Note: the PDK is modified. The flow below ran on ASAP7 with modified .lib files, in which the cells' delays, pin capacitances and power were randomly rescaled. The results are therefore not those of the original ASAP7. The other PDK files (.lef, .gds, wire RC) are unchanged.

===== config.mk =====
export PLATFORM = asap7
export DESIGN_NAME = lcd_ctrl_win
export DESIGN_NICKNAME = d
export VERILOG_FILES = /design/src/rtl/lcd_ctrl_win.sv
export SDC_FILE = /design/constraint.sdc
export NUM_CORES = 1
export LEC_CHECK = 0
export ABC_CLOCK_PERIOD_IN_PS = 2070
export BUFFER_PORTS_ARGS = -buffer_cell BUFx2_ASAP7_75t_R
export CORE_UTILIZATION = 38
export CORNER = WC
export DETAILED_ROUTE_END_ITERATION = 7
export PLACE_DENSITY_LB_ADDON = 0.2
export SYNTH_ARGS = -nofsm -noshare
export SYNTH_HDL_FRONTEND = slang
export SYNTH_SLANG_ARGS = --single-unit
export WC_NLDM_LIB_FILES = /design/modified/asap7sc7p5t_AO_RVT_SS_nldm_211120.lib /design/modified/asap7sc7p5t_INVBUF_RVT_SS_nldm_220122.lib /design/modified/asap7sc7p5t_OA_RVT_SS_nldm_211120.lib /design/modified/asap7sc7p5t_SIMPLE_RVT_SS_nldm_211120.lib /design/modified/asap7sc7p5t_SEQ_RVT_SS_nldm_220123.lib

===== constraint.sdc =====
# times in ps, capacitances in fF
create_clock -name clk -period 2070 [get_ports clk]
set_input_delay 310.5 -clock clk [delete_from_list [all_inputs] [get_ports clk]]
set_output_delay 310.5 -clock clk [all_outputs]
set_load 1 [all_outputs]

===== src/rtl/lcd_ctrl_win.sv =====
// LCD window controller: serial frame load, movable cursor, WIN x WIN raster window output.
// Optional window-maximum command 7 is built only when LCD_CTRL_STAT_EN is defined.
module lcd_ctrl_win #(
    parameter int DW    = 8,
    parameter int IMG_W = 6,
    parameter int IMG_H = 6,
    parameter int WIN   = 3
) (
    input  logic          clk,
    input  logic          reset,
    input  logic [DW-1:0] datain,
    input  logic [2:0]    cmd,
    input  logic          cmd_valid,
    output logic [DW-1:0] dataout,
    output logic          output_valid,
    output logic          busy
);
    localparam int R    = WIN / 2;
    localparam int NPIX = IMG_W * IMG_H;
    localparam int CW   = $clog2(IMG_W > IMG_H ? IMG_W : IMG_H);
    localparam int AW   = $clog2(NPIX);
    localparam int WW   = $clog2(WIN + 1);
    localparam int XMAX = IMG_W - 1 - R;
    localparam int YMAX = IMG_H - 1 - R;
    localparam int CX0  = (IMG_W / 2 < R) ? R : ((IMG_W / 2 > XMAX) ? XMAX : IMG_W / 2);
    localparam int CY0  = (IMG_H / 2 < R) ? R : ((IMG_H / 2 > YMAX) ? YMAX : IMG_H / 2);
    localparam logic [CW-1:0] CX = CW'(CX0);
    localparam logic [CW-1:0] CY = CW'(CY0);

    typedef enum logic [2:0] {
        S_IDLE, S_LOAD, S_MOVE, S_OUT, S_STAT, S_STAT_OUT
    } state_t;

    state_t state, state_n;

    logic [DW-1:0] mem [NPIX];
    logic [CW-1:0] cur_x, cur_y;
    logic [WW-1:0] wr, wc;
    logic [AW-1:0] ld_cnt;
    logic [2:0]    cmd_r;
    logic [31:0]   row, col;
    logic [AW-1:0] rd_addr;
    logic [DW-1:0] rd_pix;
    logic          win_last, ld_last;
`ifdef LCD_CTRL_STAT_EN
    logic [DW-1:0] max_r;
`endif

    // Cursor is always clamped to [R, limit], so row/col never go negative.
    assign row      = 32'(cur_y) + 32'(wr) - 32'(R);
    assign col      = 32'(cur_x) + 32'(wc) - 32'(R);
    assign rd_addr  = AW'(row * 32'(IMG_W) + col);
    assign rd_pix   = mem[rd_addr];
    assign win_last = (wr == WW'(WIN - 1)) && (wc == WW'(WIN - 1));
    assign ld_last  = (ld_cnt == AW'(NPIX - 1));
    assign busy     = (state != S_IDLE);

    always_ff @(posedge clk) begin
        if (state == S_LOAD)
            mem[ld_cnt] <= datain;
    end

    always_ff @(posedge clk or posedge reset) begin
        if (reset)
            state <= S_IDLE;
        else
            state <= state_n;
    end

    always_comb begin
        state_n = state;
        case (state)
            S_IDLE: begin
                if (cmd_valid) begin
                    case (cmd)
                        3'd0:    state_n = S_OUT;
                        3'd1:    state_n = S_LOAD;
`ifdef LCD_CTRL_STAT_EN
                        3'd7:    state_n = S_STAT;
`else
                        3'd7:    state_n = S_IDLE;
`endif
                        default: state_n = S_MOVE;
                    endcase
                end
            end
            S_LOAD:     if (ld_last) state_n = S_OUT;
            S_MOVE:     state_n = S_OUT;
            S_OUT:      if (win_last) state_n = S_IDLE;
`ifdef LCD_CTRL_STAT_EN
            S_STAT:     if (win_last) state_n = S_STAT_OUT;
            S_STAT_OUT: state_n = S_IDLE;
`endif
            default:    state_n = S_IDLE;
        endcase
    end

    always_ff @(posedge clk or posedge reset) begin
        if (reset) begin
            cur_x        <= CX;
            cur_y        <= CY;
            dataout      <= '0;
            output_valid <= 1'b0;
            wr           <= '0;
            wc           <= '0;
            ld_cnt       <= '0;
            cmd_r        <= '0;
`ifdef LCD_CTRL_STAT_EN
            max_r        <= '0;
`endif
        end else begin
            output_valid <= 1'b0;
            case (state)
                S_IDLE: begin
                    wr     <= '0;
                    wc     <= '0;
                    ld_cnt <= '0;
                    if (cmd_valid) cmd_r <= cmd;
                end
                S_LOAD: begin
                    ld_cnt <= ld_cnt + 1'b1;
                    if (ld_last) begin
                        cur_x <= CX;
                        cur_y <= CY;
                    end
                end
                S_MOVE: begin
                    case (cmd_r)
                        3'd2: if (cur_x < CW'(XMAX)) cur_x <= cur_x + 1'b1;
                        3'd3: if (cur_x > CW'(R))    cur_x <= cur_x - 1'b1;
                        3'd4: if (cur_y > CW'(R))    cur_y <= cur_y - 1'b1;
                        3'd5: if (cur_y < CW'(YMAX)) cur_y <= cur_y + 1'b1;
                        3'd6: begin
                            cur_x <= CX;
                            cur_y <= CY;
                        end
                        default: ;
                    endcase
                end
                S_OUT: begin
                    dataout      <= rd_pix;
                    output_valid <= 1'b1;
                    if (wc == WW'(WIN - 1)) begin
                        wc <= '0;
                        wr <= wr + 1'b1;
                    end else begin
                        wc <= wc + 1'b1;
                    end
                end
`ifdef LCD_CTRL_STAT_EN
                S_STAT: begin
                    if ((wr == '0 && wc == '0) || rd_pix > max_r)
                        max_r <= rd_pix;
                    if (wc == WW'(WIN - 1)) begin
                        wc <= '0;
                        wr <= wr + 1'b1;
                    end else begin
                        wc <= wc + 1'b1;
                    end
                end
                S_STAT_OUT: begin
                    dataout      <= max_r;
                    output_valid <= 1'b1;
                end
`endif
                default: ;
            endcase
        end
    end

endmodule


===== asap7_excerpts/config.mk =====
# Excerpt of asap7/config.mk
# A value set with ?= is a default, which the design's own settings replace.
export DONT_USE_CELLS          = *x1p*_ASAP7* *xp*_ASAP7*
export DONT_USE_CELLS          += SDF* ICG*
export IO_PLACER_H             ?= M4
export IO_PLACER_V             ?= M5
export MIN_ROUTING_LAYER       ?= M2
export MIN_CLK_ROUTING_LAYER   ?= M4
export MAX_ROUTING_LAYER       ?= M7

===== asap7_excerpts/tech.lef =====
# Excerpt of asap7/lef/asap7_tech_1x_201209.lef
LAYER M1
  TYPE ROUTING ;
  DIRECTION VERTICAL ;
  PITCH 0.036 ;
  WIDTH 0.018 ;
END M1
LAYER M2
  TYPE ROUTING ;
  DIRECTION HORIZONTAL ;
  WIDTH 0.018 ;
  PITCH 0.045 0.036 ;
END M2
LAYER M3
  TYPE ROUTING ;
  DIRECTION VERTICAL ;
  PITCH 0.036 ;
  WIDTH 0.018 ;
END M3
LAYER M4
  TYPE ROUTING ;
  DIRECTION HORIZONTAL ;
  PITCH 0.048 ;
  WIDTH 0.024 ;
END M4
LAYER M5
  TYPE ROUTING ;
  DIRECTION VERTICAL ;
  PITCH 0.048 ;
  WIDTH 0.024 ;
END M5
LAYER M6
  TYPE ROUTING ;
  DIRECTION HORIZONTAL ;
  PITCH 0.064 ;
  WIDTH 0.032 ;
END M6
LAYER M7
  TYPE ROUTING ;
  DIRECTION VERTICAL ;
  PITCH 0.064 ;
  WIDTH 0.032 ;
  TYPE ROUTING ;
  DIRECTION VERTICAL ;
END M7
# Excerpt of asap7/lef/asap7sc7p5t_28_R_1x_220121a.lef
SITE asap7sc7p5t
  CLASS CORE ;
  SIZE 0.054 BY 0.270 ;
END asap7sc7p5t

===== asap7_excerpts/setRC.tcl =====
# Excerpt of asap7/setRC.tcl
# Resistance in kohm and capacitance in fF, per um of wire. Final timing uses extracted values instead.
set_layer_rc -layer M2 -resistance 4.62311E-02 -capacitance 1.84542E-01
set_layer_rc -layer M3 -resistance 3.63251E-02 -capacitance 1.53955E-01
set_layer_rc -layer M4 -resistance 2.03083E-02 -capacitance 1.89434E-01
set_layer_rc -layer M5 -resistance 1.93005E-02 -capacitance 1.71593E-01
set_layer_rc -layer M6 -resistance 1.18619E-02 -capacitance 1.76146E-01
set_layer_rc -layer M7 -resistance 1.25311E-02 -capacitance 1.47030E-01
set_wire_rc -signal -resistance 3.23151E-02 -capacitance 1.73323E-01
set_wire_rc -clock -resistance 5.13971E-02 -capacitance 1.44549E-01

===== asap7_excerpts/modified/cells.lib =====
/* modified .lib (not the original values) */
/* Excerpt of the modified library that the flow read. Cells: for some kinds of gate, the type with
   the most total area after synthesis of run 1. It also covers part of the worst setup path after
   layout of run 1. Delay tables are given for some arcs of that path, cut to the rows and columns
   near its slews and loads. Where several tables fit an arc's edges, the slowest sets its delay;
   tables that set no delay on this path are left out. The other tables are samples, cut to their
   first index points. Units and nominal conditions, the same in each file, are given once.
   Everything else is left out. */
/* /design/modified/asap7sc7p5t_AO_RVT_SS_nldm_211120.lib (modified) */
library (asap7sc7p5t_AO_RVT_SS_nldm_211120) {
  delay_model : table_lookup;
  capacitive_load_unit (1,ff);
  leakage_power_unit : "1pW";
  time_unit : "1ps";
  voltage_unit : "1V";
  nom_voltage : 0.63;
  lu_table_template (delay_template_7x7_x1) {
    variable_1 : input_net_transition;
    variable_2 : total_output_net_capacitance;
  }
  power_lut_template (power_template_7x7_x1) {
    variable_1 : input_transition_time;
    variable_2 : total_output_net_capacitance;
  }
  cell (AO21x1_ASAP7_75t_R) {
    area : 0.08748;
    leakage_power () {
      value : 1037.12;
    }
    pin (Y) {
      direction : output;
      function : "(A1 * A2) + (B)";
      internal_power () {
        related_pin : "B";
        when : "(!A1 * !A2)";
        rise_power (power_template_7x7_x1) {
          index_1 ("5, 10, 20");
          index_2 ("0.72, 1.44");
          values ( \
            "0.0982552, 0.101478", \
            "0.0954091, 0.098757", \
            "0.0901762, 0.0931384" \
          );
        }
      }
    }
    pin (A1) {
      direction : input;
      capacitance : 0.519651;
      rise_capacitance : 0.519651;
      fall_capacitance : 0.512131;
    }
    pin (A2) {
      direction : input;
      capacitance : 0.533535;
      rise_capacitance : 0.533294;
      fall_capacitance : 0.533535;
    }
    pin (B) {
      direction : input;
      capacitance : 0.534432;
      rise_capacitance : 0.530594;
      fall_capacitance : 0.534432;
    }
  }
  cell (AOI211x1_ASAP7_75t_R) {
    area : 0.17496;
    pin (Y) {
      direction : output;
      function : "(!A1 * !B * !C) + (!A2 * !B * !C)";
      timing () {
        related_pin : "B";
        timing_sense : negative_unate;
        timing_type : combinational;
        when : "(!A1 * A2 * !C)";
        cell_fall (delay_template_7x7_x1) {
          index_1 ("40, 80");
          index_2 ("1.44, 2.88");
          values ( \
            "30.1435, 38.4997", \
            "41.4879, 53.1233" \
          );
        }
      }
    }
    pin (A1) {
      direction : input;
      capacitance : 0.768338;
      rise_capacitance : 0.765715;
      fall_capacitance : 0.768338;
    }
    pin (A2) {
      direction : input;
      capacitance : 0.851291;
      rise_capacitance : 0.841695;
      fall_capacitance : 0.851291;
    }
    pin (B) {
      direction : input;
      capacitance : 0.828317;
      rise_capacitance : 0.819496;
      fall_capacitance : 0.828317;
    }
    pin (C) {
      direction : input;
      capacitance : 0.913453;
      rise_capacitance : 0.913453;
      fall_capacitance : 0.910574;
    }
  }
}
/* /design/modified/asap7sc7p5t_INVBUF_RVT_SS_nldm_220122.lib (modified) */
library (asap7sc7p5t_INVBUF_RVT_SS_nldm_211120) {
  lu_table_template (delay_template_7x7_x1) {
    variable_1 : input_net_transition;
    variable_2 : total_output_net_capacitance;
  }
  cell (BUFx2_ASAP7_75t_R) {
    area : 0.0729;
    leakage_power () {
      value : 1923.62;
    }
    pin (Y) {
      direction : output;
      function : "A";
    }
    pin (A) {
      direction : input;
      capacitance : 0.53689;
      rise_capacitance : 0.53689;
      fall_capacitance : 0.536757;
    }
  }
  cell (BUFx5_ASAP7_75t_R) {
    area : 0.11664;
    pin (Y) {
      direction : output;
      function : "A";
      timing () {
        related_pin : "A";
        timing_sense : positive_unate;
        timing_type : combinational;
        cell_fall (delay_template_7x7_x1) {
          index_1 ("40, 80, 160");
          index_2 ("46.08, 92.16");
          values ( \
            "96.9277, 143.773", \
            "110.673, 157.514", \
            "131.228, 177.756" \
          );
        }
      }
    }
    pin (A) {
      direction : input;
      capacitance : 0.622765;
      rise_capacitance : 0.622718;
      fall_capacitance : 0.622765;
    }
  }
  cell (INVx1_ASAP7_75t_R) {
    area : 0.04374;
    leakage_power () {
      value : 735.444;
    }
    pin (Y) {
      direction : output;
      function : "!A";
      timing () {
        related_pin : "A";
        timing_sense : negative_unate;
        timing_type : combinational;
        cell_rise (delay_template_7x7_x1) {
          index_1 ("20, 40");
          index_2 ("0.72, 1.44");
          values ( \
            "19.6209, 25.8372", \
            "26.0163, 34.6058" \
          );
        }
      }
    }
    pin (A) {
      direction : input;
      capacitance : 0.480376;
      rise_capacitance : 0.480376;
      fall_capacitance : 0.479833;
    }
  }
}
/* /design/modified/asap7sc7p5t_OA_RVT_SS_nldm_211120.lib (modified) */
library (asap7sc7p5t_OA_RVT_SS_nldm_211120) {
  lu_table_template (delay_template_7x7_x1) {
    variable_1 : input_net_transition;
    variable_2 : total_output_net_capacitance;
  }
  cell (OA21x2_ASAP7_75t_R) {
    area : 0.10206;
    leakage_power () {
      value : 2495.68;
    }
    pin (Y) {
      direction : output;
      function : "(A1 * B) + (A2 * B)";
      timing () {
        related_pin : "B";
        timing_sense : positive_unate;
        timing_type : combinational;
        when : "(A1 * !A2)";
        cell_rise (delay_template_7x7_x1) {
          index_1 ("10, 20, 40");
          index_2 ("1.44, 2.88");
          values ( \
            "36.3363, 42.7551", \
            "39.1142, 45.5453", \
            "44.6081, 51.0355" \
          );
        }
      }
    }
    pin (A1) {
      direction : input;
      capacitance : 0.451444;
      rise_capacitance : 0.447331;
      fall_capacitance : 0.451444;
    }
    pin (A2) {
      direction : input;
      capacitance : 0.477773;
      rise_capacitance : 0.477773;
      fall_capacitance : 0.477088;
    }
    pin (B) {
      direction : input;
      capacitance : 0.467815;
      rise_capacitance : 0.467815;
      fall_capacitance : 0.462481;
    }
  }
}
/* /design/modified/asap7sc7p5t_SIMPLE_RVT_SS_nldm_211120.lib (modified) */
library (asap7sc7p5t_SIMPLE_RVT_SS_nldm_211120) {
  lu_table_template (delay_template_7x7_x1) {
    variable_1 : input_net_transition;
    variable_2 : total_output_net_capacitance;
  }
  power_lut_template (power_template_7x7_x1) {
    variable_1 : input_transition_time;
    variable_2 : total_output_net_capacitance;
  }
  cell (AND2x2_ASAP7_75t_R) {
    area : 0.08748;
    leakage_power () {
      value : 1174.4;
    }
    pin (Y) {
      direction : output;
      function : "(A * B)";
    }
    pin (A) {
      direction : input;
      capacitance : 0.447496;
      rise_capacitance : 0.447496;
      fall_capacitance : 0.437154;
    }
    pin (B) {
      direction : input;
      capacitance : 0.490388;
      rise_capacitance : 0.489888;
      fall_capacitance : 0.490388;
    }
  }
  cell (AND5x1_ASAP7_75t_R) {
    area : 0.11664;
    pin (Y) {
      direction : output;
      function : "(A * B * C * D * E)";
      timing () {
        related_pin : "E";
        timing_sense : positive_unate;
        timing_type : combinational;
        cell_rise (delay_template_7x7_x1) {
          index_1 ("10, 20, 40, 80");
          index_2 ("5.76, 11.52");
          values ( \
            "142.13, 199.913", \
            "145.136, 202.947", \
            "150.114, 207.939", \
            "158.47, 216.313" \
          );
        }
      }
    }
    pin (A) {
      direction : input;
      capacitance : 0.481024;
      rise_capacitance : 0.479277;
      fall_capacitance : 0.481024;
    }
    pin (B) {
      direction : input;
      capacitance : 0.433086;
      rise_capacitance : 0.433086;
      fall_capacitance : 0.423627;
    }
    pin (C) {
      direction : input;
      capacitance : 0.431762;
      rise_capacitance : 0.431762;
      fall_capacitance : 0.420615;
    }
    pin (D) {
      direction : input;
      capacitance : 0.431474;
      rise_capacitance : 0.431474;
      fall_capacitance : 0.420947;
    }
    pin (E) {
      direction : input;
      capacitance : 0.469494;
      rise_capacitance : 0.469494;
      fall_capacitance : 0.456673;
    }
  }
  cell (FAx1_ASAP7_75t_R) {
    area : 0.20412;
    leakage_power () {
      value : 1638.22;
    }
    pin (CON) {
      direction : output;
      function : "(!A * !B) + (!A * !CI) + (!B * !CI)";
      timing () {
        related_pin : "B";
        timing_sense : negative_unate;
        timing_type : combinational;
        when : "(!A * CI)";
        cell_rise (delay_template_7x7_x1) {
          index_1 ("10, 20, 40");
          index_2 ("1.44, 2.88, 5.76");
          values ( \
            "44.2141, 63.7261, 102.26", \
            "47.0846, 66.9716, 105.424", \
            "53.3763, 72.9852, 111.665" \
          );
        }
      }
    }
    pin (SN) {
      direction : output;
      function : "(A * B * !CI) + (A * !B * CI) + (!A * B * CI) + (!A * !B * !CI)";
    }
    pin (A) {
      direction : input;
      capacitance : 1.69823;
      rise_capacitance : 1.69823;
      fall_capacitance : 1.6949;
    }
    pin (B) {
      direction : input;
      capacitance : 1.85817;
      rise_capacitance : 1.85714;
      fall_capacitance : 1.85817;
    }
    pin (CI) {
      direction : input;
      capacitance : 1.41006;
      rise_capacitance : 1.40542;
      fall_capacitance : 1.41006;
    }
  }
  cell (NAND2x1_ASAP7_75t_R) {
    area : 0.08748;
    leakage_power () {
      value : 1019.9;
    }
    pin (Y) {
      direction : output;
      function : "(!A) + (!B)";
      timing () {
        related_pin : "A";
        timing_sense : negative_unate;
        timing_type : combinational;
        cell_rise (delay_template_7x7_x1) {
          index_1 ("5, 10");
          index_2 ("0.72, 1.44, 2.88");
          values ( \
            "19.776, 26.0467, 38.3239", \
            "21.9483, 28.2728, 40.601" \
          );
        }
      }
    }
    pin (A) {
      direction : input;
      capacitance : 0.749168;
      rise_capacitance : 0.749168;
      fall_capacitance : 0.72286;
    }
    pin (B) {
      direction : input;
      capacitance : 0.7488;
      rise_capacitance : 0.748725;
      fall_capacitance : 0.7488;
    }
  }
  cell (NOR2x1_ASAP7_75t_R) {
    area : 0.08748;
    leakage_power () {
      value : 852.094;
    }
    pin (Y) {
      direction : output;
      function : "(!A * !B)";
      timing () {
        related_pin : "A";
        timing_sense : negative_unate;
        timing_type : combinational;
        cell_rise (delay_template_7x7_x1) {
          index_1 ("5, 10, 20");
          index_2 ("0.72, 1.44");
          values ( \
            "16.7336, 22.3138", \
            "18.6922, 24.3137", \
            "22.0826, 27.7462" \
          );
        }
      }
      internal_power () {
        related_pin : "B";
        rise_power (power_template_7x7_x1) {
          index_1 ("5, 10, 20");
          index_2 ("0.72, 1.44");
          values ( \
            "0.207713, 0.210736", \
            "0.202144, 0.20577", \
            "0.197651, 0.200601" \
          );
        }
      }
    }
    pin (A) {
      direction : input;
      capacitance : 0.864989;
      rise_capacitance : 0.840045;
      fall_capacitance : 0.864989;
    }
    pin (B) {
      direction : input;
      capacitance : 0.879202;
      rise_capacitance : 0.879202;
      fall_capacitance : 0.877617;
    }
  }
  cell (OR3x1_ASAP7_75t_R) {
    area : 0.08748;
    leakage_power () {
      value : 1297.88;
    }
    pin (Y) {
      direction : output;
      function : "(A) + (B) + (C)";
    }
    pin (A) {
      direction : input;
      capacitance : 0.571146;
      rise_capacitance : 0.571146;
      fall_capacitance : 0.570377;
    }
    pin (B) {
      direction : input;
      capacitance : 0.531339;
      rise_capacitance : 0.524481;
      fall_capacitance : 0.531339;
    }
    pin (C) {
      direction : input;
      capacitance : 0.531881;
      rise_capacitance : 0.52259;
      fall_capacitance : 0.531881;
    }
  }
  cell (OR5x1_ASAP7_75t_R) {
    area : 0.11664;
    pin (Y) {
      direction : output;
      function : "(A) + (B) + (C) + (D) + (E)";
      timing () {
        related_pin : "B";
        timing_sense : positive_unate;
        timing_type : combinational;
        cell_fall (delay_template_7x7_x1) {
          index_1 ("40, 80, 160");
          index_2 ("0.72, 1.44, 2.88");
          values ( \
            "110.907, 122.169, 139.915", \
            "123.546, 134.826, 152.67", \
            "141.515, 153.159, 171.674" \
          );
        }
      }
    }
    pin (A) {
      direction : input;
      capacitance : 0.50238;
      rise_capacitance : 0.50238;
      fall_capacitance : 0.500215;
    }
    pin (B) {
      direction : input;
      capacitance : 0.452129;
      rise_capacitance : 0.445643;
      fall_capacitance : 0.452129;
    }
    pin (C) {
      direction : input;
      capacitance : 0.450522;
      rise_capacitance : 0.442079;
      fall_capacitance : 0.450522;
    }
    pin (D) {
      direction : input;
      capacitance : 0.451853;
      rise_capacitance : 0.441908;
      fall_capacitance : 0.451853;
    }
    pin (E) {
      direction : input;
      capacitance : 0.490537;
      rise_capacitance : 0.479564;
      fall_capacitance : 0.490537;
    }
  }
  cell (TIEHIx1_ASAP7_75t_R) {
    area : 0.04374;
    leakage_power () {
      value : 1.24137;
    }
    pin (H) {
      direction : output;
      function : "1";
    }
  }
  cell (XNOR2x2_ASAP7_75t_R) {
    area : 0.16038;
    leakage_power () {
      value : 1836.78;
    }
    pin (Y) {
      direction : output;
      function : "(A * B) + (!A * !B)";
      timing () {
        related_pin : "B";
        timing_sense : negative_unate;
        timing_type : combinational;
        when : "!A";
        cell_fall (delay_template_7x7_x1) {
          index_1 ("20, 40, 80");
          index_2 ("1.44, 2.88");
          values ( \
            "64.9037, 71.3974", \
            "71.1839, 77.6882", \
            "80.1479, 86.6146" \
          );
        }
      }
    }
    pin (A) {
      direction : input;
      capacitance : 0.685665;
      rise_capacitance : 0.685047;
      fall_capacitance : 0.685665;
    }
    pin (B) {
      direction : input;
      capacitance : 0.652681;
      rise_capacitance : 0.652681;
      fall_capacitance : 0.587972;
    }
  }
}
/* /design/modified/asap7sc7p5t_SEQ_RVT_SS_nldm_220123.lib (modified) */
library (asap7sc7p5t_SEQ_RVT_SS_nldm_220123) {
  lu_table_template (delay_template_7x7) {
    variable_1 : input_net_transition;
    variable_2 : total_output_net_capacitance;
  }
  power_lut_template (passive_power_template_7x1) {
    variable_1 : input_transition_time;
  }
  cell (DFFASRHQNx1_ASAP7_75t_R) {
    area : 0.37908;
    pin (QN) {
      direction : output;
      function : "IQN";
      timing () {
        related_pin : "CLK";
        timing_sense : non_unate;
        timing_type : rising_edge;
        cell_fall (delay_template_7x7) {
          index_1 ("20, 40, 80");
          index_2 ("5.76, 11.52");
          values ( \
            "218.363, 273.269", \
            "229.955, 284.92", \
            "248.559, 303.532" \
          );
        }
      }
    }
    pin (CLK) {
      direction : input;
      capacitance : 0.399263;
      rise_capacitance : 0.399263;
      fall_capacitance : 0.398724;
    }
    pin (D) {
      direction : input;
      capacitance : 0.485586;
      rise_capacitance : 0.485586;
      fall_capacitance : 0.479958;
    }
    pin (RESETN) {
      direction : input;
      capacitance : 0.647703;
      rise_capacitance : 0.647703;
      fall_capacitance : 0.644981;
    }
    pin (SETN) {
      direction : input;
      capacitance : 0.944297;
      rise_capacitance : 0.944297;
      fall_capacitance : 0.943828;
    }
    ff (IQN,IQNN) {
      clear : "!SETN";
      clocked_on : "CLK";
      next_state : "!D";
      preset : "!RESETN";
    }
  }
  cell (DFFHQNx1_ASAP7_75t_R) {
    area : 0.2916;
    leakage_power () {
      value : 2738.97;
    }
    pin (QN) {
      direction : output;
      function : "IQN";
    }
    pin (CLK) {
      direction : input;
      capacitance : 0.410907;
      rise_capacitance : 0.410842;
      fall_capacitance : 0.410907;
      internal_power () {
        when : "(!D * !QN)";
        fall_power (passive_power_template_7x1) {
          index_1 ("5, 10");
          values ( \
            "0.843935, 0.840002" \
          );
        }
      }
    }
    pin (D) {
      direction : input;
      capacitance : 0.482748;
      rise_capacitance : 0.482748;
      fall_capacitance : 0.477164;
    }
    ff (IQN,IQNN) {
      clocked_on : "CLK";
      next_state : "!D";
    }
  }
}

# results with the modified .lib
After elaboration in Yosys (flattened, before gate mapping)
Memories as Yosys holds them, arrays and structs flattened. A register that Yosys moved wholly into a read port is not among the register bits.
Cells that the tools add are included.
Widths: inputs -> output; s select.
- ROM bits: 0
- bits in latches: 0
- logic and storage cells: 82
- memories kept: 1
- output and inout port bits: 10
- memory bits (writable): 288
- register bits: 23
- input port bits: 14
- memory list (memory ; depth ; bits a word ; rd ports ; clocked after memory_dff ; wr ports ; RTL line ; source):
    mem ; 36 ; 8 ; 1 ; 1 ; 1 ; 36 ; logic [DW-1:0] mem [NPIX];
- multiplexer cells: 21
- shifts and indexed selects: 0
- multiply operators: 1
- equal/unequal tests: 23
- bitwise gates (word level): 0
- divide/modulo/power cells: 0
- add/subtract/negate cells: 12
- reduce and logical (&&, ||, !) cells: 12
- order comparisons: 4
- operators with widths (kind ; count):
    $mul 32x2->5 const B ; 1
    $mux 3 ; 7
    $pmux 3 s3 ; 2
    $eq 3x2->1 const B ; 4
    $eq 3x3->1 const B ; 4
    $ne 3x3->1 const B ; 4
    $pmux 3 s2 ; 2
    $pmux 3 s4 ; 1
    $pmux 6 s2 ; 1
    $reduce_and 5->1 ; 2
    $sub 4x1->5 const B ; 2
    $add 3x2->4 ; 2
    $ne 2x2->1 const B ; 4
    $ne 4x1->1 const B ; 2
    $pmux 2 s2 ; 2
    $add 3x1->3 const B ; 2
    $add 6x1->6 const B ; 1
    $add 6x6->6 ; 1
    $eq 3x1->1 const B ; 2
    $eq 6x6->1 const B ; 1
    $gt 3x1->1 const B ; 2
    $logic_not 3->1 ; 2
    $lt 3x3->1 const B ; 2
    $pmux 2 s3 ; 1
    other kinds (10) ; 19

Logic depth before layout (Yosys ltp)
Gate-level depths: netlist of run 1.
- word-level depth: 4
- mapped depth: 17
- gate-level depth less buffers: 16

Worst setup path after synthesis of run 1
Ideal clock, no wire load.
- path kind: register to register
- start point: register wr[0]
- end point: register dataout[0], read port of mem
- setup time: 20.8 ps
- cell stages (with the launch flop): 15
- arrival: 1172.7 ps
- period minus slack after synthesis: 1193.4 ps
- setup slack: 876.6 ps
- path through: DFFASRHQNx1 > AND2x2 > OR2x2 > FAx1 > OA211x2 > AO221x1 > OA21x2 > XNOR2x2 > FAx1 > BUFx2 > INVx1 > AND2x2 > OA211x2 > OR5x1 > AO22x2
- longest elaborated chain between the ends: 4
- ends and longest elaborated chain (element ; RTL line ; source):
    start, declared ; 38 ; logic [WW-1:0] wr, wc;
    start signal, assigned ; 145 ; wr <= wr + 1'b1;
    $add 3x2->4 ; 50 ; assign row = 32'(cur_y) + 32'(wr) - 32'(R);
    $sub 4x1->5 ; 50 ;
    $mul 32x2->5 ; 52 ; assign rd_addr = AW'(row * 32'(IMG_W) + col);
    $add 6x6->6 ; 52 ;
    end, declared ; 14 ; output logic [DW-1:0] dataout,
Every way passes these cells.
A chain may end at the register's enable or synchronous reset.

Final worst setup path of run 1
- start point: register wc[0]
- end point: register dataout[3], read port of mem
- longest elaborated chain between the ends: 3
- ends and longest elaborated chain (element ; RTL line ; source):
    start, declared ; 38 ;
    start signal, assigned ; 147 ; wc <= wc + 1'b1;
    $add 3x2->4 ; 51 ; assign col = 32'(cur_x) + 32'(wc) - 32'(R);
    $sub 4x1->5 ; 51 ;
    $add 6x6->6 ; 52 ;
Every way passes these cells.

Cells and area after synthesis of run 1, for the excerpt's cell types
- instances and area (cell ; count ; total area (sq um)):
    DFFHQNx1 ; 288 ; 83.981
    AO21x1 ; 312 ; 27.294
    NOR2x1 ; 242 ; 21.170
    NAND2x1 ; 151 ; 13.209
    DFFASRHQNx1 ; 30 ; 11.372
    OA21x2 ; 102 ; 10.410
    BUFx2 ; 140 ; 10.206
    AND2x2 ; 109 ; 9.535
    OR3x1 ; 63 ; 5.511
    INVx1 ; 103 ; 4.505
    XNOR2x2 ; 12 ; 1.925
    AOI211x1 ; 7 ; 1.225
    AND5x1 ; 9 ; 1.050
    FAx1 ; 4 ; 0.816
    OR5x1 ; 7 ; 0.816
    TIEHIx1 ; 1 ; 0.044
    other types (22) ; 207 ; 24.392
    all cells ; 1787 ; 227.463

Worst setup path after layout of run 1, arc by arc
Extracted parasitics: loads include the wires, and delays are computed at the effective capacitance, not at the whole load.
- path kind: register to register
- launch clock arrival: 138.1 ps
- arcs (cell ; timing arc ; transitions ; wire delay to the input (ps) ; slew at the input (ps) ; fanout ; output load (fF) ; arc delay (ps) ; output arrival (ps)):
    DFFASRHQNx1 ; CLK -> QN ; rise -> fall ; 0.0 ; 23.7 ; 9 ; 5.83 ; 221.0 ; 359.2
    AND2x4 ; B -> Y ; fall -> fall ; 0.4 ; 149.7 ; 3 ; 2.41 ; 95.0 ; 454.7
    AND3x1 ; C -> Y ; fall -> fall ; 0.2 ; 29.8 ; 1 ; 0.59 ; 45.9 ; 500.8
    INVx1 ; A -> Y ; fall -> rise ; 0.0 ; 24.3 ; 1 ; 0.63 ; 20.1 ; 521.0
    OA21x2 ; B -> Y ; rise -> rise ; 0.1 ; 21.7 ; 1 ; 0.74 ; 36.5 ; 557.5
    XNOR2x2 ; B -> Y ; rise -> fall ; 0.1 ; 22.8 ; 1 ; 1.91 ; 67.9 ; 625.4
    FAx1 ; B -> CON ; fall -> rise ; 0.1 ; 26.1 ; 1 ; 1.45 ; 49.1 ; 674.6
    FAx1 ; CON -> SN ; rise -> fall ; 0.0 ; 75.4 ; 1 ; 0.83 ; 34.0 ; 708.6
    BUFx5 ; A -> Y ; fall -> fall ; 0.1 ; 49.1 ; 63 ; 49.32 ; 91.2 ; 799.9
    INVx3 ; A -> Y ; fall -> rise ; 14.4 ; 135.2 ; 27 ; 18.91 ; 115.0 ; 929.3
    BUFx2 ; A -> Y ; rise -> rise ; 3.7 ; 162.8 ; 43 ; 30.48 ; 158.2 ; 1091.3
    AO21x1 ; A2 -> Y ; rise -> rise ; 8.4 ; 248.1 ; 1 ; 0.64 ; 66.5 ; 1166.2
    OR3x1 ; C -> Y ; rise -> rise ; 0.0 ; 24.7 ; 1 ; 0.71 ; 43.3 ; 1209.5
    AND5x1 ; E -> Y ; rise -> rise ; 0.1 ; 32.2 ; 1 ; 1.53 ; 105.6 ; 1315.2
    AOI211x1 ; B -> Y ; rise -> fall ; 0.3 ; 59.9 ; 1 ; 2.16 ; 40.6 ; 1356.1
    OR5x1 ; B -> Y ; fall -> fall ; 0.6 ; 81.4 ; 1 ; 0.58 ; 121.7 ; 1478.4
    AO22x1 ; B1 -> Y ; fall -> fall ; 0.1 ; 39.4 ; 1 ; 0.82 ; 53.2 ; 1531.6
- arrival: 1531.7 ps
- required time: 2193.9 ps
- setup slack: 662.3 ps

# results with the modified .lib
==> metrics.md, run 1 <==
| Metric | Value |
|---|---|
| Most Crowded Layer GR | `M2` |
| Share of cells above drive strength 1 | `22.82%` |
| Seq cells post-synth | `around 320` |
| Crit start category | `register` |
| WL final | `5.164 mm` |
| Worst min path class | `register to register` |
| Cell family with most CP delay | `simple AND/OR/NAND/NOR gates` |
| Most frequent cell after synthesis | `AO21x1` |
| Buf/Inv on CP | `4` |
| I/O Buffers | `23` |
| Avg Synthesized Cell Area | `between 0.1 and 0.15 sq um` |
| Die ar. | `700.4 sq um` |
| Wire length per cell | `2.671 microns` |
| CTS tree | `built` |
| Clock transition at path regs | `24 ps` |
| Slowest CP cell | `DFFASRHQNx1` |
| RSZ-0062 raised after global routing | `false` |
| Worst-path maximum fanout | `63` |
| M3 usage | `16.88%` |
| Root Driver | `BUFx8` |
| Post-CTS Hold Buffers | `0` |
| Crit. Startpoint | `wc[0]$_DFFE_PP0P_` |
| Post-synth top flop | `DFFHQNx1` |
| Area growth, synth to finish | `3.416%` |
| Cell breakdown of the critical path | `AND2x4, AND3x1, INVx1, OA21x2, XNOR2x2, FAx1, BUFx5, INVx3, BUFx2, AO21x1, OR3x1, AND5x1, AOI211x1, OR5x1, AO22x1` |
| Crit-path max cell delay | `221 ps` |
| Fmax | `710.4 MHz` |
| Core area | `593.1 sq um` |
| Main combinational cell family by area after synthesis | `compound AO/OA/AOI/OAI gates` |
| Share of the yosys chip area belonging to registers | `41.92%` |
| Final antenna-violating net count | `0` |
| Worst reg2reg path startpoint | `wc[0]$_DFFE_PP0P_` |
| Layout Nets | `1758` |
| Post-synthesis simple-gate area fraction | `24.81%` |
| Netlist cell types | `38` |
| Drc violations | `0` |
| Status | `complete, no violations` |
| Latest clock arrival within the worst-skew pair | `138 ps` |
| Initial Util | `around two fifths` |
| Hpwl dp | `3.277 mm` |
| Placed cell areas | `227.1 sq um` |
| Critical Path End Type | `register` |
| M3 Routed Length | `2.369 mm` |
| Fin crit share | `68.01%` |
| Grt total ovfl | `0` |
| Largest net degree at the start of global routing | `roughly 120` |
| Multi-input gate area | `117.0 sq um` |
| Place WS | `675.8 ps` |
| Global-route total usage across every layer | `8.721%` |
| CTS Buf Count | `19` |
| Hold Path Origin | `dataout[5]$_DFFE_PP0P_` |
| Setup CP Type | `register to register` |
| GPL Wtd Cong | `0.5640` |
| Ys Warns | `1` |
| M2 GRT Util | `23.20%` |
| Boundary Pins | `24` |
| Global routing usage on M4 | `1.505%` |
| Fin Setup TNS | `0 ps` |
| Post-synthesis adder-cell area fraction | `0.4166%` |
| Crit path DAT | `1532 ps` |
| Pins Over Slew Limit | `0` |
| Main area contributors after synthesis | `DFFHQNx1 37%, AO21x1 12%, NOR2x1 9.3%, NAND2x1 5.8%, DFFASRHQNx1 5.0%` |
| Worst Path Required | `2194 ps` |
| First-pass GRT wire length | `7.766 mm` |
| Netlist Area Pre-Place | `~230 sq um` |
| Routed vias | `15330` |
| Setup violations, final | `0` |
| Cells after Synth | `1787` |
| Final worst setup slack | `662.3 ps` |
| Final Hold Fails | `0` |
| Antenna diodes | `0` |
| H-tree depth | `1` |
| Routed M4 length | `406 microns` |
| Post-synthesis xor/xnor area fraction | `1.352%` |
| Pre-antenna DRT Iters | `3` |
| Clock buffer depth | `3` |
| DRT iter0 DRCs | `307` |
| Final worst clock skew | `about 15 ps` |
| Die W | `26.47 microns` |
| Tmin final | `approximately 1400 ps` |
| Sink Count | `around 320` |
| Slew headroom | `a little under an eighth` |
| Max_cap viols | `0` |
| Filler cell count | `2873` |
| WL M2 | `2.325 mm` |
| Area fraction in compound gates after synthesis | `24.86%` |
| Post-synth ARST share | `a little under a tenth` |
| Vias per cell | `7.928` |
| Design Area, Final | `roughly 240 sq um` |
| Yosys top cell area share | `a little under two fifths` |
| Vias in the first global route | `13260` |
| Rows | `90` |
| FF/Latch Area | `approximately 95 sq um` |
| CTS-repair resized insts | `0` |
| Postcts setup bufs | `0` |
| Die Ht | `approximately 26 microns` |
| Commonest cells post-synth | `312 x AO21x1, 288 x DFFHQNx1, 242 x NOR2x1, 151 x NAND2x1, 140 x BUFx2` |
| Largest area contributor in the netlist | `DFFHQNx1` |
| Least-Margin Pin Slew | `282.1 ps` |
## final cells by class
| class | instances | area share [%] |
|---|---|---|
| clock buffers | 24 | 2.876 |
| clock inverters | 10 | 0.5764 |
| inverters | 103 | 1.934 |
| multi-input cells | 1222 | 49.74 |
| flip-flops and latches | 318 | 40.54 |
| well taps | 180 | 2.231 |
| tie cells | 30 | 0.5578 |
| repair buffers | 46 | 1.550 |
## cell families (layout without fill, tap and decap cells)
logic type | count (synthesis) | count (layout)
AOI/OAI and AO/OA | 563 | 563
xor gates and xnor gates | 19 | 19
adders and majority gates | 5 | 5
buffers and inverters | 246 | 183
DFF | 318 | 318
other | 1 | 30
and+or+nand+nor | 635 | 635
## worst paths after layout
check	slack, ps	end	depth (start not counted)
min in group asynchronous	220	output_valid$_DFF_PP0_	3
setup / recovery	662	dataout[3]$_DFFE_PP0P_	15
hold reg to reg	138	dataout[5]$_DFFE_PP0P_	1
hold / removal	138	dataout[5]$_DFFE_PP0P_	1
setup reg to reg	662	dataout[3]$_DFFE_PP0P_	15
max in group asynchronous	1686	cur_y[0]$_DFFE_PP1P_	3
## metal layers
layer | up-vias | share of wire, %
M3 | 726 | 46
M1 | 5885 | -
M4 | 53 | 7.9
M2 | 8661 | 45
M5 | 0 | 1.2
M6 | 0 | 0
M7 | - | 0
## flip-flops by register name (all words and copies together) (netlist names)
| register | count |
|---|---|
| cur_x | 3 |
| mem | 288 |
| wc | 2 |
| cur_y | 3 |
| dataout | 8 |
| output_valid | 1 |
| ld_cnt | 6 |
| wr | 2 |
| state | 2 |
| cmd_r | 3 |
## metrics by stage
step	cells	hold slack, ps	utilization [%]
finish	1933	138.0	39.66
global route	1933	143.6	39.66
CTS	1933	135.8	39.66
detailed placement	1899	136.1	38.29
global placement	1899	139.0	38.29
floorplan	1816	124.9	-
## cells in the final DEF, fill, tap and decap left out, types with 3 or more instances in the layout
cell type and instances:
INVx4 4, INVx1 102, OR2x2 10, BUFx6f 3
AOI21x1 25, AND5x1 9, TIEHIx1 30, BUFx2 42
AO22x2 5, NAND2x1 151, OA211x2 71, DFFHQNx1 288
AO221x1 25, OA21x2 102, AO21x1 312, AND4x1 17
FAx1 4, AO32x1 4, OR4x1 7, DFFASRHQNx1 30
AOI211x1 7, OAI21x1 5, BUFx16f 16, XNOR2x2 12
AND3x1 19, OR3x1 63, BUFx8 4, XOR2x2 5
OR5x1 7, NOR2x1 242, AND2x2 109
Power of run 1 is left out: the tool's default activity adds up to more than one toggle a clock period on the data nets, which glitch-free logic cannot reach.
==> inputs of run 2 (changes only) <==
Settings changed: ABC_AREA set to 1, ABC_CLOCK_PERIOD_IN_PS 2070 to 1380.
Clock period 2070 ps to 1380 ps, I/O delays scaled along.
# results with the modified .lib
==> metrics.md, run 2 <==
| Metric | Value |
|---|---|
| Seq cells post-synth | `about 320` |
| I/O Buffers | `23` |
| Cell breakdown of the critical path | `NAND2x1, INVx1, OAI21x1, XOR2x2, FAx1, INVx3, BUFx6f, OAI21x1, OAI22x1, AOI21x1, AOI21x1, OAI21x1, OAI21x1, OAI21x1, NAND2x2` |
| CTS Buf Count | `19` |
| Post-synthesis adder-cell area fraction | `0.3361%` |
| Grt total ovfl | `0` |
| Worst Path Required | `1464 ps` |
| Post-synth top flop | `DFFHQNx1` |
| Final worst clock skew | `12.89 ps` |
| Hold WS | `around 120 ps` |
| Worst reg2reg endpoint | `dataout[5]$_DFFE_PP0P_` |
| Post-synthesis xor/xnor area fraction | `0.9962%` |
| Largest area contributor in the netlist | `DFFHQNx1` |
| Post-synthesis simple-gate area fraction | `a little under a quarter` |
| Max_cap viols | `0` |
| Rows | `93` |
| Main combinational cell family by area after synthesis | `compound AO/OA/AOI/OAI gates` |
| Initial Util | `38.37%` |
| DRT iter0 DRCs | `around 350` |
| Tmin final | `1100 ps` |
| Status | `complete, no violations` |
| Die W | `about 27 microns` |
| Post-synth ARST share | `9.434%` |
| R2R setup slack | `280 ps` |
| Vias in the first global route | `13800` |
| Clock buffer depth | `3` |
| Post-CTS Hold Buffers | `0` |
| Worst reg-to-reg path cell count | `15` |
| Ys Warns | `1` |
| Postcts setup bufs | `0` |
| Fin crit share | `79.74%` |
| Final Hold Fails | `0` |
| RSZ-0062 raised after global routing | `false` |
| Fin Setup TNS | `0 ps` |
| Area fraction in compound gates after synthesis | `27.63%` |
| Critical Path End Type | `register` |
| Place WS | `286.4 ps` |
| Setup CP Type | `register to register` |
| Boundary Pins | `24` |
| Sink Count | `318` |
| Worst hold stages | `2` |
| WL final | `5.888 mm` |
| Drc violations | `0` |
| Slowest CP cell | `DFFASRHQNx1` |
| Slew headroom | `under 10%` |
| Routed vias | `16290` |
| Crit. Startpoint | `wc[1]$_DFFE_PP0P_` |
| Setup violations, final | `0` |
| H-tree depth | `1` |
| Most frequent cell after synthesis | `NOR2x1` |
| Main area contributors after synthesis | `DFFHQNx1 35%, NOR2x1 14%, AO21x1 12%, NAND2x1 6.8%, OA21x2 6.4%` |
| Core area | `633.2 sq um` |
| Crit path DAT | `approximately 1200 ps` |
| Pins Over Slew Limit | `0` |
| Commonest cells after routing, fill and taps aside | `379 x NOR2x1, 324 x AO21x1, 288 x DFFHQNx1` |
| Top reg by flops | `mem` |
| Worst min path class | `primary input to register` |
| Netlist cell types | `34` |
| Crit-path max cell delay | `between 200 and 250 ps` |
| Commonest cells post-synth | `379 x NOR2x1, 324 x AO21x1, 288 x DFFHQNx1, 212 x INVx1, 189 x NAND2x1` |
| Worst reg2reg path startpoint | `wc[1]$_DFFE_PP0P_` |
| Critical path endpoint | `dataout[5]$_DFFE_PP0P_` |
| Avg Synthesized Cell Area | `0.1225 sq um` |
| Final worst setup slack | `279.6 ps` |
| Worst-path maximum fanout | `25` |
| Share of the yosys chip area belonging to registers | `around two fifths` |
| Antenna diodes | `0` |
| Pre-antenna DRT Iters | `4` |
| Final antenna-violating net count | `0` |
| Most used cell, CP | `OAI21x1` |
| Share of cells above drive strength 1 | `15.45%` |
| Post-Place Cells | `between 2000 and 2500` |
| Hpwl dp | `3.923 mm` |
| Global-route total usage across every layer | `9.495%` |
| First-pass GRT wire length | `8.612 mm` |
| Clock transition at path regs | `26 ps` |
| Layout Nets | `1980` |
| Filler cell count | `3190` |
| Die Ht | `around 27 microns` |
| Fin cells | `2207` |
| Wire length per cell | `2.668 microns` |
| Commonest non-fill, non-tap cell in the layout | `NOR2x1` |
| Area growth, synth to finish | `3.661%` |
| Largest net degree at the start of global routing | `86` |
| Latest clock arrival within the worst-skew pair | `135 ps` |
| CTS tree | `built` |
| Root Driver | `BUFx8` |
| CTS-repair resized insts | `0` |
| Fmax | `908.8 MHz` |
| GPL Wtd Cong | `0.6028` |
| Vias per cell | `around 7.4` |
| Cells after Synth | `1984` |
| Largest regs | `mem x288, dataout x8, ld_cnt x6` |
| Die ar. | `about 740 sq um` |
| Crit start category | `register` |
| Yosys top cell area share | `34.57%` |
| Max reg flops | `~290` |
| Least-Margin Pin Slew | `297.5 ps` |
| Netlist Area Pre-Place | `243.0 sq um` |
==> run 2: cell families (layout without fill, tap and decap cells) <==
kind of cell	Yosys count	count (layout)
and+or+nand+nor	625	625
adders and majority gates	4	4
DFF	318	318
AOI/OAI and AO/OA	673	673
xor gates and xnor gates	15	15
other	1	30
buffers and inverters	348	309
==> run 2: stage by stage <==
step	utilization [%]	cell area [sq um]
floorplan	-	244.2
global placement	38.62	244.6
detailed placement	38.62	244.6
CTS	39.74	251.6
global route	39.77	251.9
finish	39.77	251.9
==> run 2: final cells by class <==
class                           instances  area (sq um)  share of cell area (%)
Clock buffer                           19         5.657                   2.246
Clock inverter                         14         1.414                  0.5615
Inverter                              215         9.696                   3.850
Multi-Input combinational cell       1317         126.7                   50.30
Sequential cell                       318         95.35                   37.86
Tap cell                              233         6.794                   2.698
Tie cell                               30         1.312                  0.5210
Timing Repair Buffer                   61         4.957                   1.968
==> run 2: worst max-delay path: cells and delay by family (launching register included) <==
kind	cells	cell delay, ps
xor+xnor	1	63
fa+ha+maj	1	136
simple gates	2	91
buf+inv	3	269
flops	1	232
compound gates	8	241
==> run 2: layer usage <==
metal  up-vias  wire length (microns)  track usage (%)  part of all wire, %
M7           -                      0                0                    0
M6           0                      0                0                    0
M5           0                     52           0.7649                 0.88
M4          37                    463            1.613                  7.9
M3         690                   2735            18.47                   46
M2        9308                   2637            25.35                   45
M1        6250                      -                -                    -
==> run 2: worst min-delay path by stage <==
| stage | from | end | slack, ps |
|---|---|---|---|
| finish | datain[7] | mem[16][7]$_DFFE_PP_ | 120 |
| global route | datain[7] | mem[16][7]$_DFFE_PP_ | 112 |
| CTS | datain[7] | mem[35][7]$_DFFE_PP_ | 116 |
| detailed placement | mem[17][7]$_DFFE_PP_ | mem[17][7]$_DFFE_PP_ | 144 |
| global placement | mem[28][0]$_DFFE_PP_ | mem[28][0]$_DFFE_PP_ | 145 |
| floorplan | mem[31][0]$_DFFE_PP_ | mem[31][0]$_DFFE_PP_ | 142 |
Power of run 2 is left out for the same reason.
